--- config.mk ---
export PLATFORM = asap7
export DESIGN_NAME = fetch_unit
export DESIGN_NICKNAME = d
export VERILOG_FILES = /design/src/rtl/fetch_pkg.sv /design/src/rtl/fetch_fifo.sv /design/src/rtl/fetch_unit.sv
export SDC_FILE = /design/constraint.sdc
export NUM_CORES = 1
export LEC_CHECK = 0
export BUFFER_PORTS_ARGS = -buffer_cell BUFx2_ASAP7_75t_R
export CAP_MARGIN = 5
export CORE_MARGIN = 1
export CORE_UTILIZATION = 40
export CORNER = WC
export DETAILED_ROUTE_END_ITERATION = 10
export PLACE_DENSITY_LB_ADDON = 0.3
export SYNTH_ARGS = -nofsm -noshare
export SYNTH_HDL_FRONTEND = slang
export SYNTH_SLANG_ARGS = --single-unit
export TNS_END_PERCENT = 20
--- constraint.sdc ---
# times in ps, capacitances in fF
create_clock -name clk -period 1000 [get_ports clk]
set_input_delay 50 -clock clk [delete_from_list [all_inputs] [get_ports clk]]
set_output_delay 50 -clock clk [all_outputs]
set_load 1 [all_outputs]
--- src/rtl/fetch_pkg.sv ---
// Shared definitions for the instruction fetch unit.
//   - redir_mode_e : encodings of the redirect target computation
//   - INSTR_W      : instruction word width
//   - PC_STEP      : byte increment between sequential fetches
package fetch_pkg;

    localparam int INSTR_W = 32;
    localparam int PC_STEP = 4;

    typedef enum logic [1:0] {
        BRANCH = 2'd0,  // pc + 4 + sext(imm16) << 2
        JUMP   = 2'd1,  // {(pc + 4)[top:28], imm26, 2'b00}
        JR     = 2'd2,  // register target
        RSVD   = 2'd3   // reserved, redirect ignored
    } redir_mode_e;

endpackage

--- src/rtl/fetch_fifo.sv ---
// Small output queue between the instruction memory and decode.
//   clk        : clock, all state on rising edge
//   rst        : asynchronous active-low reset
//   flush      : synchronous clear; a push in the same cycle is dropped
//   push/push_data : write one entry (ignored when full)
//   pop        : remove the head entry (ignored when empty)
//   head_data  : current head entry, valid while !empty
//   empty      : queue holds no entries
//   count      : number of entries held (0..DEPTH)
module fetch_fifo
    import fetch_pkg::*;
#(
    parameter int DEPTH  = 2,
    parameter int DATA_W = 64
) (
    input  logic                     clk,
    input  logic                     rst,
    input  logic                     flush,
    input  logic                     push,
    input  logic [DATA_W-1:0]        push_data,
    input  logic                     pop,
    output logic [DATA_W-1:0]        head_data,
    output logic                     empty,
    output logic [$clog2(DEPTH):0]   count
);

    localparam int AW = $clog2(DEPTH);
    localparam int CW = AW + 1;

    logic [DATA_W-1:0] mem [DEPTH];
    logic [AW-1:0]     wr_ptr_reg;
    logic [AW-1:0]     rd_ptr_reg;
    logic [CW-1:0]     count_reg;
    logic [CW-1:0]     count_next;
    logic              full;
    logic              do_push;
    logic              do_pop;

    assign full    = (count_reg == CW'(DEPTH));
    assign empty   = (count_reg == '0);
    assign do_push = push && !full && !flush;
    assign do_pop  = pop && !empty;

    always_comb begin
        count_next = count_reg;
        if (do_push && !do_pop) begin
            count_next = count_reg + 1'b1;
        end else if (!do_push && do_pop) begin
            count_next = count_reg - 1'b1;
        end
    end

    // Pointers wrap naturally because DEPTH is a power of two.
    always_ff @(posedge clk or negedge rst) begin
        if (!rst) begin
            wr_ptr_reg <= '0;
            rd_ptr_reg <= '0;
            count_reg  <= '0;
        end else if (flush) begin
            wr_ptr_reg <= '0;
            rd_ptr_reg <= '0;
            count_reg  <= '0;
        end else begin
            if (do_push) begin
                wr_ptr_reg <= wr_ptr_reg + 1'b1;
            end
            if (do_pop) begin
                rd_ptr_reg <= rd_ptr_reg + 1'b1;
            end
            count_reg <= count_next;
        end
    end

    // Storage carries no reset; only the pointers define validity.
    always_ff @(posedge clk) begin
        if (do_push) begin
            mem[wr_ptr_reg] <= push_data;
        end
    end

    assign head_data = mem[rd_ptr_reg];
    assign count     = count_reg;

endmodule

--- src/rtl/fetch_unit.sv ---
// Instruction fetch unit: issues sequential fetch requests, collects in-order
// responses into a small queue, and handles branch/jump/register redirects by
// flushing the queue and discarding responses of stale requests.
//   clk, rst                       : clock, asynchronous active-low reset
//   imem_req_valid/addr/ready      : fetch request handshake
//   imem_rsp_valid/data            : in-order response, no backpressure
//   redir_valid/mode/pc/imm/reg    : redirect request and target operands
//   out_valid/ready/pc/instr       : instruction handshake towards decode
//   misalign                       : one-cycle pulse on misaligned redirect
module fetch_unit
    import fetch_pkg::*;
#(
    parameter int                ADDR_W   = 32,
    parameter logic [ADDR_W-1:0] RESET_PC = '0,
    parameter int                DEPTH    = 2
) (
    input  logic                clk,
    input  logic                rst,
    output logic                imem_req_valid,
    output logic [ADDR_W-1:0]   imem_req_addr,
    input  logic                imem_req_ready,
    input  logic                imem_rsp_valid,
    input  logic [INSTR_W-1:0]  imem_rsp_data,
    input  logic                redir_valid,
    input  logic [1:0]          redir_mode,
    input  logic [ADDR_W-1:0]   redir_pc,
    input  logic [25:0]         redir_imm,
    input  logic [ADDR_W-1:0]   redir_reg,
    output logic                out_valid,
    input  logic                out_ready,
    output logic [ADDR_W-1:0]   out_pc,
    output logic [INSTR_W-1:0]  out_instr,
    output logic                misalign
);

    localparam int CW     = $clog2(DEPTH) + 1;
    localparam int DATA_W = ADDR_W + INSTR_W;

    logic [ADDR_W-1:0] fetch_pc_reg;
    logic [ADDR_W-1:0] fetch_pc_next;
    logic [ADDR_W-1:0] rsp_pc_reg;      // PC belonging to the next kept response
    logic [ADDR_W-1:0] rsp_pc_next;
    logic [CW-1:0]     inflight_reg;    // all requests awaiting a response
    logic [CW-1:0]     inflight_next;
    logic [CW-1:0]     discard_reg;     // oldest in-flight responses to drop
    logic [CW-1:0]     discard_next;
    logic              misalign_reg;

    logic [ADDR_W-1:0] pc_plus4;
    logic [ADDR_W-1:0] branch_off;
    logic [ADDR_W-1:0] target;
    logic [ADDR_W-1:0] target_aligned;
    logic              redir_take;
    logic              req_fire;
    logic              rsp_counted;
    logic              rsp_push;
    logic              out_fire;
    logic [CW:0]       occupancy;

    logic [CW-1:0]     q_count;
    logic              q_empty;
    logic [DATA_W-1:0] q_head;

    // ---------------- redirect target ----------------
    assign pc_plus4   = redir_pc + ADDR_W'(PC_STEP);
    assign branch_off = {{(ADDR_W-18){redir_imm[15]}}, redir_imm[15:0], 2'b00};

    always_comb begin
        target = redir_reg;
        case (redir_mode)
            BRANCH:  target = pc_plus4 + branch_off;
            JUMP:    target = {pc_plus4[ADDR_W-1:28], redir_imm, 2'b00};
            JR:      target = redir_reg;
            default: target = redir_reg;
        endcase
    end

    assign target_aligned = {target[ADDR_W-1:2], 2'b00};
    assign redir_take     = redir_valid && (redir_mode != RSVD);

    // ---------------- request side ----------------
    // Stale (to-be-discarded) requests still count towards occupancy so the
    // number in flight never exceeds DEPTH and the counters cannot overflow.
    assign occupancy      = {1'b0, q_count} + {1'b0, inflight_reg};
    assign imem_req_valid = rst && !redir_valid && (occupancy < (CW+1)'(DEPTH));
    assign imem_req_addr  = fetch_pc_reg;
    assign req_fire       = imem_req_valid && imem_req_ready;

    // ---------------- response side ----------------
    // A response with nothing in flight belongs to a request abandoned by reset.
    assign rsp_counted = imem_rsp_valid && (inflight_reg != '0);
    assign rsp_push    = rsp_counted && (discard_reg == '0) && !redir_take;
    assign out_fire    = out_valid && out_ready;

    always_comb begin
        inflight_next = inflight_reg + CW'(req_fire) - CW'(rsp_counted);

        discard_next = discard_reg;
        if (redir_take) begin
            // Everything still in flight after this edge predates the redirect.
            discard_next = inflight_next;
        end else if (rsp_counted && (discard_reg != '0)) begin
            discard_next = discard_reg - 1'b1;
        end

        fetch_pc_next = fetch_pc_reg;
        if (redir_take) begin
            fetch_pc_next = target_aligned;
        end else if (req_fire) begin
            fetch_pc_next = fetch_pc_reg + ADDR_W'(PC_STEP);
        end

        // Kept responses are for consecutive PCs starting at the last target.
        rsp_pc_next = rsp_pc_reg;
        if (redir_take) begin
            rsp_pc_next = target_aligned;
        end else if (rsp_push) begin
            rsp_pc_next = rsp_pc_reg + ADDR_W'(PC_STEP);
        end
    end

    always_ff @(posedge clk or negedge rst) begin
        if (!rst) begin
            fetch_pc_reg <= RESET_PC;
            rsp_pc_reg   <= RESET_PC;
            inflight_reg <= '0;
            discard_reg  <= '0;
            misalign_reg <= 1'b0;
        end else begin
            fetch_pc_reg <= fetch_pc_next;
            rsp_pc_reg   <= rsp_pc_next;
            inflight_reg <= inflight_next;
            discard_reg  <= discard_next;
            misalign_reg <= redir_take && (target[1:0] != 2'b00);
        end
    end

    assign misalign = misalign_reg;

    // ---------------- output queue ----------------
    fetch_fifo #(
        .DEPTH  (DEPTH),
        .DATA_W (DATA_W)
    ) u_fifo (
        .clk       (clk),
        .rst       (rst),
        .flush     (redir_take),
        .push      (rsp_push),
        .push_data ({rsp_pc_reg, imem_rsp_data}),
        .pop       (out_fire),
        .head_data (q_head),
        .empty     (q_empty),
        .count     (q_count)
    );

    assign out_valid = !q_empty;
    assign out_pc    = q_head[DATA_W-1:INSTR_W];
    assign out_instr = q_head[INSTR_W-1:0];

endmodule

==> results of run 1 <==
-- report_power, final --
part	internal (mW)	leakage, nW	switching (mW)
Combinational	0.202	1700	0.164
Sequential	0.295	524	0.0498
Clock	0.105	143	0.0714
-- worst max-delay path: stages (launching register included) --
cell	delay [ps]
DFFASRHQNx1	101
OR4x1	78
OR5x1	95
OR4x1	76
OR3x1	60
OR4x1	71
OR4x1	76
OR5x1	95
OR3x1	61
OR3x1	59
OR3x1	56
OR3x1	45
OA211x2	53
-- cell usage in the layout (no fill, tap or decap), drive strengths merged, types with 9 or more instances in the layout --
| master | n |
|---|---|
| AOI22 | 11 |
| OR3 | 57 |
| AND5 | 14 |
| AO32 | 11 |
| TIEHI | 69 |
| AO21 | 165 |
| OA21 | 155 |
| XOR2 | 35 |
| AO22 | 15 |
| AND4 | 39 |
| DFFASRHQN | 69 |
| NOR2 | 57 |
| INV | 152 |
| OR2 | 19 |
| AOI21 | 42 |
| XNOR2 | 63 |
| OAI21 | 12 |
| OR4 | 27 |
| OA211 | 25 |
| BUF | 344 |
| NAND2 | 152 |
| AND3 | 109 |
| AND2 | 48 |
| DFFHQN | 124 |
| AO221 | 9 |
-- cell families after synthesis --
group                      Yosys count  share of synthesized area
xor gates and xnor gates            98                     0.0821
AOI/OAI and AO/OA                  461                      0.256
adders and majority gates            6                    0.00411
buffers and inverters              253                     0.0744
other                                2                   0.000457
and+or+nand+nor                    539                      0.258
DFF                                193                      0.325
-- metal layers --
layer	wire length (µm)	up-vias
M1	-	5895
M2	1860	8321
M3	2290	957
M4	425	156
M5	182	0
M6	0	0
M7	0	-
-- worst paths after layout --
kind,cells past startpoint,start,slack (ps),end
min reg2reg,1,u_fifo.mem[0][34],79,u_fifo.mem[0][34]
min in group asynchronous,3,rst,20,misalign
min,4,redir_reg[31],8,rsp_pc_reg[31]
max in group asynchronous,3,rst,912,imem_req_addr[15]
max,12,imem_req_addr[4],59,imem_req_addr[31]
max reg2reg,12,imem_req_addr[4],59,imem_req_addr[31]
-- per-stage QoR --
stage | worst slack [ps] | instance area [µm²] | util | total power [mW]
after global routing | 43.4 | 222 | 0.471 | 0.925
after floorplan | 59.5 | 195 | - | 0.626
final | 58.9 | 222 | 0.471 | 0.890
after CTS | 65.6 | 222 | 0.471 | 0.896
after global placement | 77.7 | 210 | 0.445 | 0.713
after detailed placement | 69.4 | 210 | 0.445 | 0.717
-- area by class of cell --
cell class / instances / share of cell area
clock buffer: 24 / 0.0279
multi-input combinational: 1104 / 0.518
timing repair buffer: 320 / 0.106
sequential: 193 / 0.281
tie: 73 / 0.0144
tap: 160 / 0.0210
inverter: 144 / 0.0285
clock inverter: 8 / 0.00309
==> reports/results.ini, run 1 <==
[run_status]
status = finished, final reports clean

[die]
num_rows = 80
dieArea_um2 = 570
io_pins = 229
core-area_um2 = 471
dieHeight_um = 23.9
start_util = 0.406
die_w_um = 23.9

[synthesis]
synth-seq-cells = 193
synth_top_flop_cell = DFFHQNx1
yosysWarnings = 1
netlist_area_um2 = 191
synth.yosys.seq_area_share = 0.325
yosys-top-cells-count = AO21x1 (165), OA21x2 (155), NAND2x1 (152)
synth.most_common_cell = AO21x1
synth.avg_cell_area_um2 = 0.123
synthTopCellsByArea = DFFHQNx1 (19%), DFFASRHQNx1 (14%), OA21x2 (8.3%), AO21x1 (7.5%), NAND2x1 (6.9%)
yosysTopAreaCell = DFFHQNx1
synth_top_area_share = 0.189
ys_types = 37
syn_inst = 1552
async_flop_share = 0.358

[finish]
area_growth_pct = 15.8
largest_reg_flops = 124
fin_cells = 2026
final-seq-area_um2 = 62.3
drive_gt1_frac = 0.384
nets = 1983
multi_input_area_um2 = 115
fill_cells = 2409
num_antenna_cells = 0

[clock_tree]
cts_root_buf = BUFx8
tritoncts = built
cts_hold_buf = 73
cts_setup_buffers = 0
clkLatencyLatePin_ps = 115
cts_sinks = 193
ctsResizeCount = 0
clkTransAtPathRegs_ps = 20
clockBufferDepth = 2
cts_max_level = 4
cts_buffers = 17

[route]
dr.first_iter.drc_count = 312
drt_first_pass_iters = 4
drt.antenna.violating_nets = 0
drc = 0
routed_wl_um = 4760
wl_per_cell_um = 2.35
vias_per_cell = 7.57
num_vias = 15300

[power_and_ir_drop]
power_leakage_nw = 2360
ir_drop_v = 0.00323
p_per_area_nw_per_um2 = 4010

[grt]
grt_util_m2 = 0.236
grtUsageTotal = 0.0989
grt.busiest_layer = M2
m4_usage = 0.0248
grt_pass1_wl_um = 7230
overflow = 0
grt_max_degree = 81
grtUsagem3 = 0.196
grt_pass1_vias = 13600

[critical_path]
worstSetupPathType = reg2reg
cp.required_ps = 1100
crit_path_start_kind = flip-flop
worstPathMaxFanout = 4
worstSetupEndpointType = flip-flop
arrival_ps = 1041

[sta]
fin_tns_setup_ps = 0
slew_headroom = 0.284
worst_slew_pin_slew_ps = 229
post-route-period-util = 0.941
final_hold_viol_count = 0
min_period_ps = 941
finalSetupViolations = 0
skew_ps = 9.38
fmax_mhz = 1060
rsz0062_at_grt = no
hold_slack_ps = 7.97
drv_slew = 0

[min_path]
hold_class = in2reg

[place]
dpl.cell_count = 1921
finalWeightedCongestion = 0.593
dp_hpwl_um = 3590
portBuffers = 224

[job]
cap_violations = 0

Power figures use the tool's default switching activity.
==> inputs of run 2 (changes only) <==
--- a/config.mk
+++ b/config.mk
@@ -12,6 +12,7 @@
 export CORNER = WC
 export DETAILED_ROUTE_END_ITERATION = 10
 export PLACE_DENSITY_LB_ADDON = 0.3
+export REMOVE_ABC_BUFFERS = 1
 export SYNTH_ARGS = -nofsm -noshare
 export SYNTH_HDL_FRONTEND = slang
 export SYNTH_SLANG_ARGS = --single-unit
==> reports/results.ini, run 2 (synthesis results as in run 1) <==
[finish]
area_growth_pct = 15.9  ; was 15.8%
mostFrequentLayoutCells = BUFx2 (315), AO21x1 (164), OA21x2 (155)  ; was BUFx2 (319), AO21x1 (164), OA21x2 (155)
final-seq-area_um2 = 62.3  ; unchanged
largest_reg_flops = 124  ; unchanged
fill_cells = 2466  ; was 2,409
drive_gt1_frac = 0.384  ; unchanged
final_common_cell = BUFx2  ; unchanged
multi_input_area_um2 = 115  ; unchanged
nets = 1983  ; unchanged
num_antenna_cells = 0  ; unchanged

[clock_tree]
clockBufferDepth = 2  ; unchanged
tritoncts = built  ; unchanged
ctsResizeCount = 0  ; unchanged
cts_max_level = 4  ; unchanged
clkTransAtPathRegs_ps = 22  ; was 20 ps
cts_buffers = 17  ; unchanged
clkLatencyLatePin_ps = 116  ; was 115 ps
cts_setup_buffers = 0  ; unchanged
cts_root_buf = BUFx8  ; unchanged
cts_sinks = 193  ; unchanged
cts_hold_buf = 72  ; was 73

[min_path]
hold_path_depth = 4  ; unchanged
holdPathEnd = inflight_reg[1]  ; was rsp_pc_reg[31]
hold_path.startpoint = imem_rsp_valid  ; was redir_reg[31]
hold_class = in2reg  ; unchanged

[critical_path]
arrival_ps = 1021  ; was 1041 ps
crit_start = rsp_pc_reg[5]  ; was imem_req_addr[4]
reg2reg_to = rsp_pc_reg[31]  ; was imem_req_addr[31]
rr_worst_depth = 12  ; unchanged
worstReg2RegStart = rsp_pc_reg[5]  ; was imem_req_addr[4]
worstSetupEndpointType = flip-flop  ; unchanged
crit_path_start_kind = flip-flop  ; unchanged
r2r_setup_slack_ps = 59  ; about the same
worstSetupPathType = reg2reg  ; unchanged
worstPathMaxFanout = 6  ; was 4
cp.required_ps = 1080  ; was 1100 ps

[grt]
grt_pass1_wl_um = 6950  ; was 7230 µm
grtUsageTotal = 0.0940  ; was 0.0989
grt_pass1_vias = 13600  ; about the same
grt_max_degree = 85  ; was 81
overflow = 0  ; unchanged

[sta]
slew_headroom = 0.215  ; was 0.284
min_period_ps = 941  ; about the same
fmax_mhz = 1060  ; about the same
skew_ps = 10.3  ; was 9.38 ps
final_hold_viol_count = 0  ; unchanged
fin_ws_ps = 59.1  ; was 58.9 ps
worst_slew_pin_slew_ps = 251  ; was 229 ps
drv_slew = 0  ; unchanged
rsz0062_at_grt = no  ; unchanged
finalSetupViolations = 0  ; unchanged
fin_tns_setup_ps = 0  ; unchanged
post-route-period-util = 0.941  ; about the same

[route]
wl_per_cell_um = 2.21  ; was 2.35 µm
drc = 0  ; unchanged
drt_first_pass_iters = 4  ; unchanged
num_vias = 14900  ; was 15,300
vias_per_cell = 7.33  ; was 7.57
drt.antenna.violating_nets = 0  ; unchanged
routed_wl_um = 4480  ; was 4760 µm
dr.first_iter.drc_count = 290  ; was 312

[die]
dieArea_um2 = 570  ; unchanged
dieHeight_um = 23.9  ; unchanged
io_pins = 229  ; unchanged
die_w_um = 23.9  ; unchanged
core-area_um2 = 471  ; unchanged
start_util = 0.406  ; unchanged
num_rows = 80  ; unchanged

[power_and_ir_drop]
power_leakage_nw = 2370  ; was 2360 nW
finalPower_uw = 893  ; was 890 µW
p_per_area_nw_per_um2 = 4020  ; was 4010 nW/µm²
ir_drop_v = 0.00290  ; was 0.00323 V

[job]
cap_violations = 0  ; unchanged

[run_status]
status = finished, final reports clean  ; unchanged

[place]
dpl_worst_slack_ps = 71.2  ; was 69.4 ps
portBuffers = 224  ; unchanged
dp_hpwl_um = 3420  ; was 3590 µm
finalWeightedCongestion = 0.552  ; was 0.593

run 2: cell types whose count changed in the layout (fill, tap and decap cells not counted), sizes merged:
cell | before | now
INV | 152 | 151
BUF | 344 | 345
run 2: metal layers:
| layer | vias to the layer above | track usage | routed length (µm) |
|---|---|---|---|
| M5 | 0 | 0.0181 | 111 |
| M4 | 110 | 0.0304 | 500 |
| M3 | 875 | 0.189 | 2120 |
| M2 | 7979 | 0.221 | 1740 |
| M1 | 5895 | - | - |
| M7 | - | 0 | 0 |
| M6 | 0 | 0 | 0 |
run 2: area by class of cell:
| class | count | area share |
|---|---|---|
| clock inverters | 7 | 0.00276 |
| clock buffers | 25 | 0.0288 |
| tie cells | 73 | 0.0144 |
| repair buffers | 320 | 0.107 |
| well taps | 160 | 0.0210 |
| multi-input cells | 1104 | 0.517 |
| flip-flops and latches | 193 | 0.281 |
| inverters | 144 | 0.0284 |
run 2: metrics by stage:
stage,cells,utilization,hold slack (ps),area (µm²)
final,2026,0.471,4.89,222
after global routing,2026,0.471,0.776,222
after CTS,2025,0.471,0.280,222
after detailed placement,1921,0.445,58.1,210
after global placement,1921,0.445,57.9,210
after floorplan,1514,-,21.8,187
run 2: worst max path at each step:
stage | end | slack, ps
floorplan | u_fifo.mem[0][36] | -69
global placement | imem_req_addr[31] | 79
detailed placement | imem_req_addr[31] | 71
CTS | rsp_pc_reg[31] | 65
global route | rsp_pc_reg[31] | 43
finish | rsp_pc_reg[31] | 59
run 2: power breakdown:
group / total [mW] / switching [mW] / internal (mW)
clock: 0.179 / 0.0715 / 0.108
combinational: 0.367 / 0.163 / 0.202
sequential: 0.347 / 0.0507 / 0.295
total: 0.893 / 0.285 / 0.605
run 2: worst max-delay path, stage by stage, from the launching register on:
cell and delay [ps]:
DFFASRHQNx1 112, OR4x1 80, OR4x1 78, OR2x2 54
OR5x1 99, OR4x1 80, OR4x1 68, OR2x2 51
OR4x1 71, OR3x1 61, OR4x1 66, XOR2x2 53
OA21x2 29
==> inputs of run 3 (changes only) <==
--- a/config.mk
+++ b/config.mk
@@ -7,10 +7,12 @@
 export LEC_CHECK = 0
 export BUFFER_PORTS_ARGS = -buffer_cell BUFx2_ASAP7_75t_R
 export CAP_MARGIN = 5
+export CORE_ASPECT_RATIO = 1.2
 export CORE_MARGIN = 1
 export CORE_UTILIZATION = 40
 export CORNER = WC
 export DETAILED_ROUTE_END_ITERATION = 10
+export MAX_ROUTING_LAYER = M5
 export PLACE_DENSITY_LB_ADDON = 0.3
 export REMOVE_ABC_BUFFERS = 1
 export SYNTH_ARGS = -nofsm -noshare
==> reports/results.ini, run 3 (synthesis results as in run 1) <==
[die]
io_pins = 229  ; unchanged
die_w_um = 22.0  ; was 23.9 µm
start_util = 0.404  ; was 0.406
dieHeight_um = 26.0  ; was 23.9 µm
num_rows = 88  ; was 80
dieArea_um2 = 571  ; was 570 µm²
core-area_um2 = 473  ; was 471 µm²

[route]
vias_per_cell = 7.24  ; was 7.33
num_vias = 14800  ; was 14,900
dr.first_iter.drc_count = 225  ; was 290
wl_per_cell_um = 2.20  ; was 2.21 µm
routed_wl_um = 4510  ; was 4480 µm
drt_first_pass_iters = 4  ; unchanged
drc = 0  ; unchanged
drt.antenna.violating_nets = 0  ; unchanged

[grt]
grt_util_m2 = 0.215  ; was 0.221
m4_usage = 0.0252  ; was 0.0304
grt.busiest_layer = M2  ; unchanged
grt_max_degree = 64  ; was 85
grtUsagem3 = 0.196  ; was 0.189
grt_pass1_wl_um = 6990  ; was 6950 µm
overflow = 0  ; unchanged
grtUsageTotal = 0.122  ; was 0.0940
grt_pass1_vias = 13700  ; was 13,600

[finish]
drive_gt1_frac = 0.385  ; was 0.384
nets = 1988  ; was 1,983
area_growth_pct = 16.6  ; was 15.9%
final_area_um2 = 223  ; was 222 µm²
multi_input_area_um2 = 115  ; unchanged
fill_cells = 2465  ; was 2,466
final_common_cell = BUFx2  ; unchanged
mostFrequentLayoutCells = BUFx2 (322), AO21x1 (164), OA21x2 (155)  ; was BUFx2 (315), AO21x1 (164), OA21x2 (155)
final-seq-area_um2 = 62.3  ; unchanged
num_antenna_cells = 0  ; unchanged
largest_reg_flops = 124  ; unchanged

[clock_tree]
cts_max_level = 4  ; unchanged
clkLatencyLatePin_ps = 116  ; about the same
clkTransAtPathRegs_ps = 21  ; was 22 ps
ctsResizeCount = 0  ; unchanged
cts_root_buf = BUFx8  ; unchanged
cts_buffers = 17  ; unchanged
tritoncts = built  ; unchanged
cts_sinks = 193  ; unchanged
clockBufferDepth = 2  ; unchanged

[sta]
final_hold_viol_count = 0  ; unchanged
finalSetupViolations = 0  ; unchanged
drv_slew = 0  ; unchanged
fmax_mhz = 1070  ; was 1060 MHz
min_period_ps = 939  ; was 941 ps
fin_ws_ps = 61.5  ; was 59.1 ps
slew_headroom = 0.189  ; was 0.215
worst_slew_pin_slew_ps = 260  ; was 251 ps
rsz0062_at_grt = no  ; unchanged
post-route-period-util = 0.939  ; was 0.941
skew_ps = 9.85  ; was 10.3 ps

[place]
dp_hpwl_um = 3480  ; was 3420 µm
placed_area_um2 = 210  ; about the same
finalWeightedCongestion = 0.579  ; was 0.552
dpl_worst_slack_ps = 71.1  ; was 71.2 ps
portBuffers = 224  ; unchanged

[critical_path]
cp.required_ps = 1102  ; was 1080 ps
crit_path_start_kind = flip-flop  ; unchanged
worstSetupPathType = reg2reg  ; unchanged
worstPathMaxFanout = 4  ; was 6
arrival_ps = 1040  ; was 1021 ps
worstSetupEndpointType = flip-flop  ; unchanged

[min_path]
hold_class = in2reg  ; unchanged

[job]
cap_violations = 0  ; unchanged

[power_and_ir_drop]
power_leakage_nw = 2380  ; was 2370 nW
ir_drop_v = 0.00171  ; was 0.00290 V
p_per_area_nw_per_um2 = 4050  ; was 4020 nW/µm²

[run_status]
status = finished, final reports clean  ; unchanged

-- run 3: worst paths after layout --
| check | startpoint | to | slack (ps) | cells past startpoint |
|---|---|---|---|---|
| worst max-delay path | imem_req_addr[4] | imem_req_addr[31] | 61 | 12 |
| worst min-delay path | redir_valid | misalign | 7 | 3 |
| worst max register to register | imem_req_addr[4] | imem_req_addr[31] | 61 | 12 |
| worst min register to register | u_fifo.mem[0][42] | u_fifo.mem[0][42] | 79 | 1 |
| max in group asynchronous | rst | imem_req_addr[3] | 824 | 5 |
| min in group asynchronous | rst | rsp_pc_reg[23] | 12 | 4 |
-- run 3: layout make-up --
cell class	instances	share of cell area
Multi-Input combinational cell	1104	0.515
Sequential cell	193	0.279
Tap cell	176	0.0230
Tie cell	73	0.0143
Clock buffer	23	0.0306
Clock inverter	8	0.00294
Timing Repair Buffer	325	0.107
Inverter	144	0.0283
-- run 3: critical path, cell delays in order, from the launching register on --
cell,delay (ps)
DFFASRHQNx1,100
OR4x1,78
OR5x1,95
OR4x1,76
OR3x1,61
OR4x1,72
OR4x1,77
OR5x1,92
OR3x1,60
OR3x1,59
OR3x1,55
OR3x1,46
OA211x2,53
-- run 3: stage by stage --
stage	setup TNS [ps]	hold WS, ps	util	instances	power (mW)
final	0	6.74	0.471	2046	0.904
after detailed placement	0	79.9	0.444	1940	0.718
after CTS	0	2.98	0.471	2046	0.911
after floorplan	-1037	21.8	-	1514	0.624
after global routing	0	2.34	0.471	2046	0.939
after global placement	0	78.9	0.444	1940	0.713
-- run 3: per-layer routing --
metal  wire [µm]  vias to the layer above
M2          1770                     8079
M4           387                       97
M1             -                     5904
M3          2240                      736
M7             0                        -
M5           100                        0
M6             0                        0
-- run 3: timing repair --
item,4_1_cts,5_1_grt
setup buffers,0,0
hold buffers,75,0
hold endpoints to repair,115,0
-- run 3: power breakdown --
part | leakage, nW | internal [mW] | switching [mW]
clock network | 159 | 0.118 | 0.0719
logic | 1700 | 0.202 | 0.165
registers | 524 | 0.295 | 0.0492
total | 2380 | 0.616 | 0.286
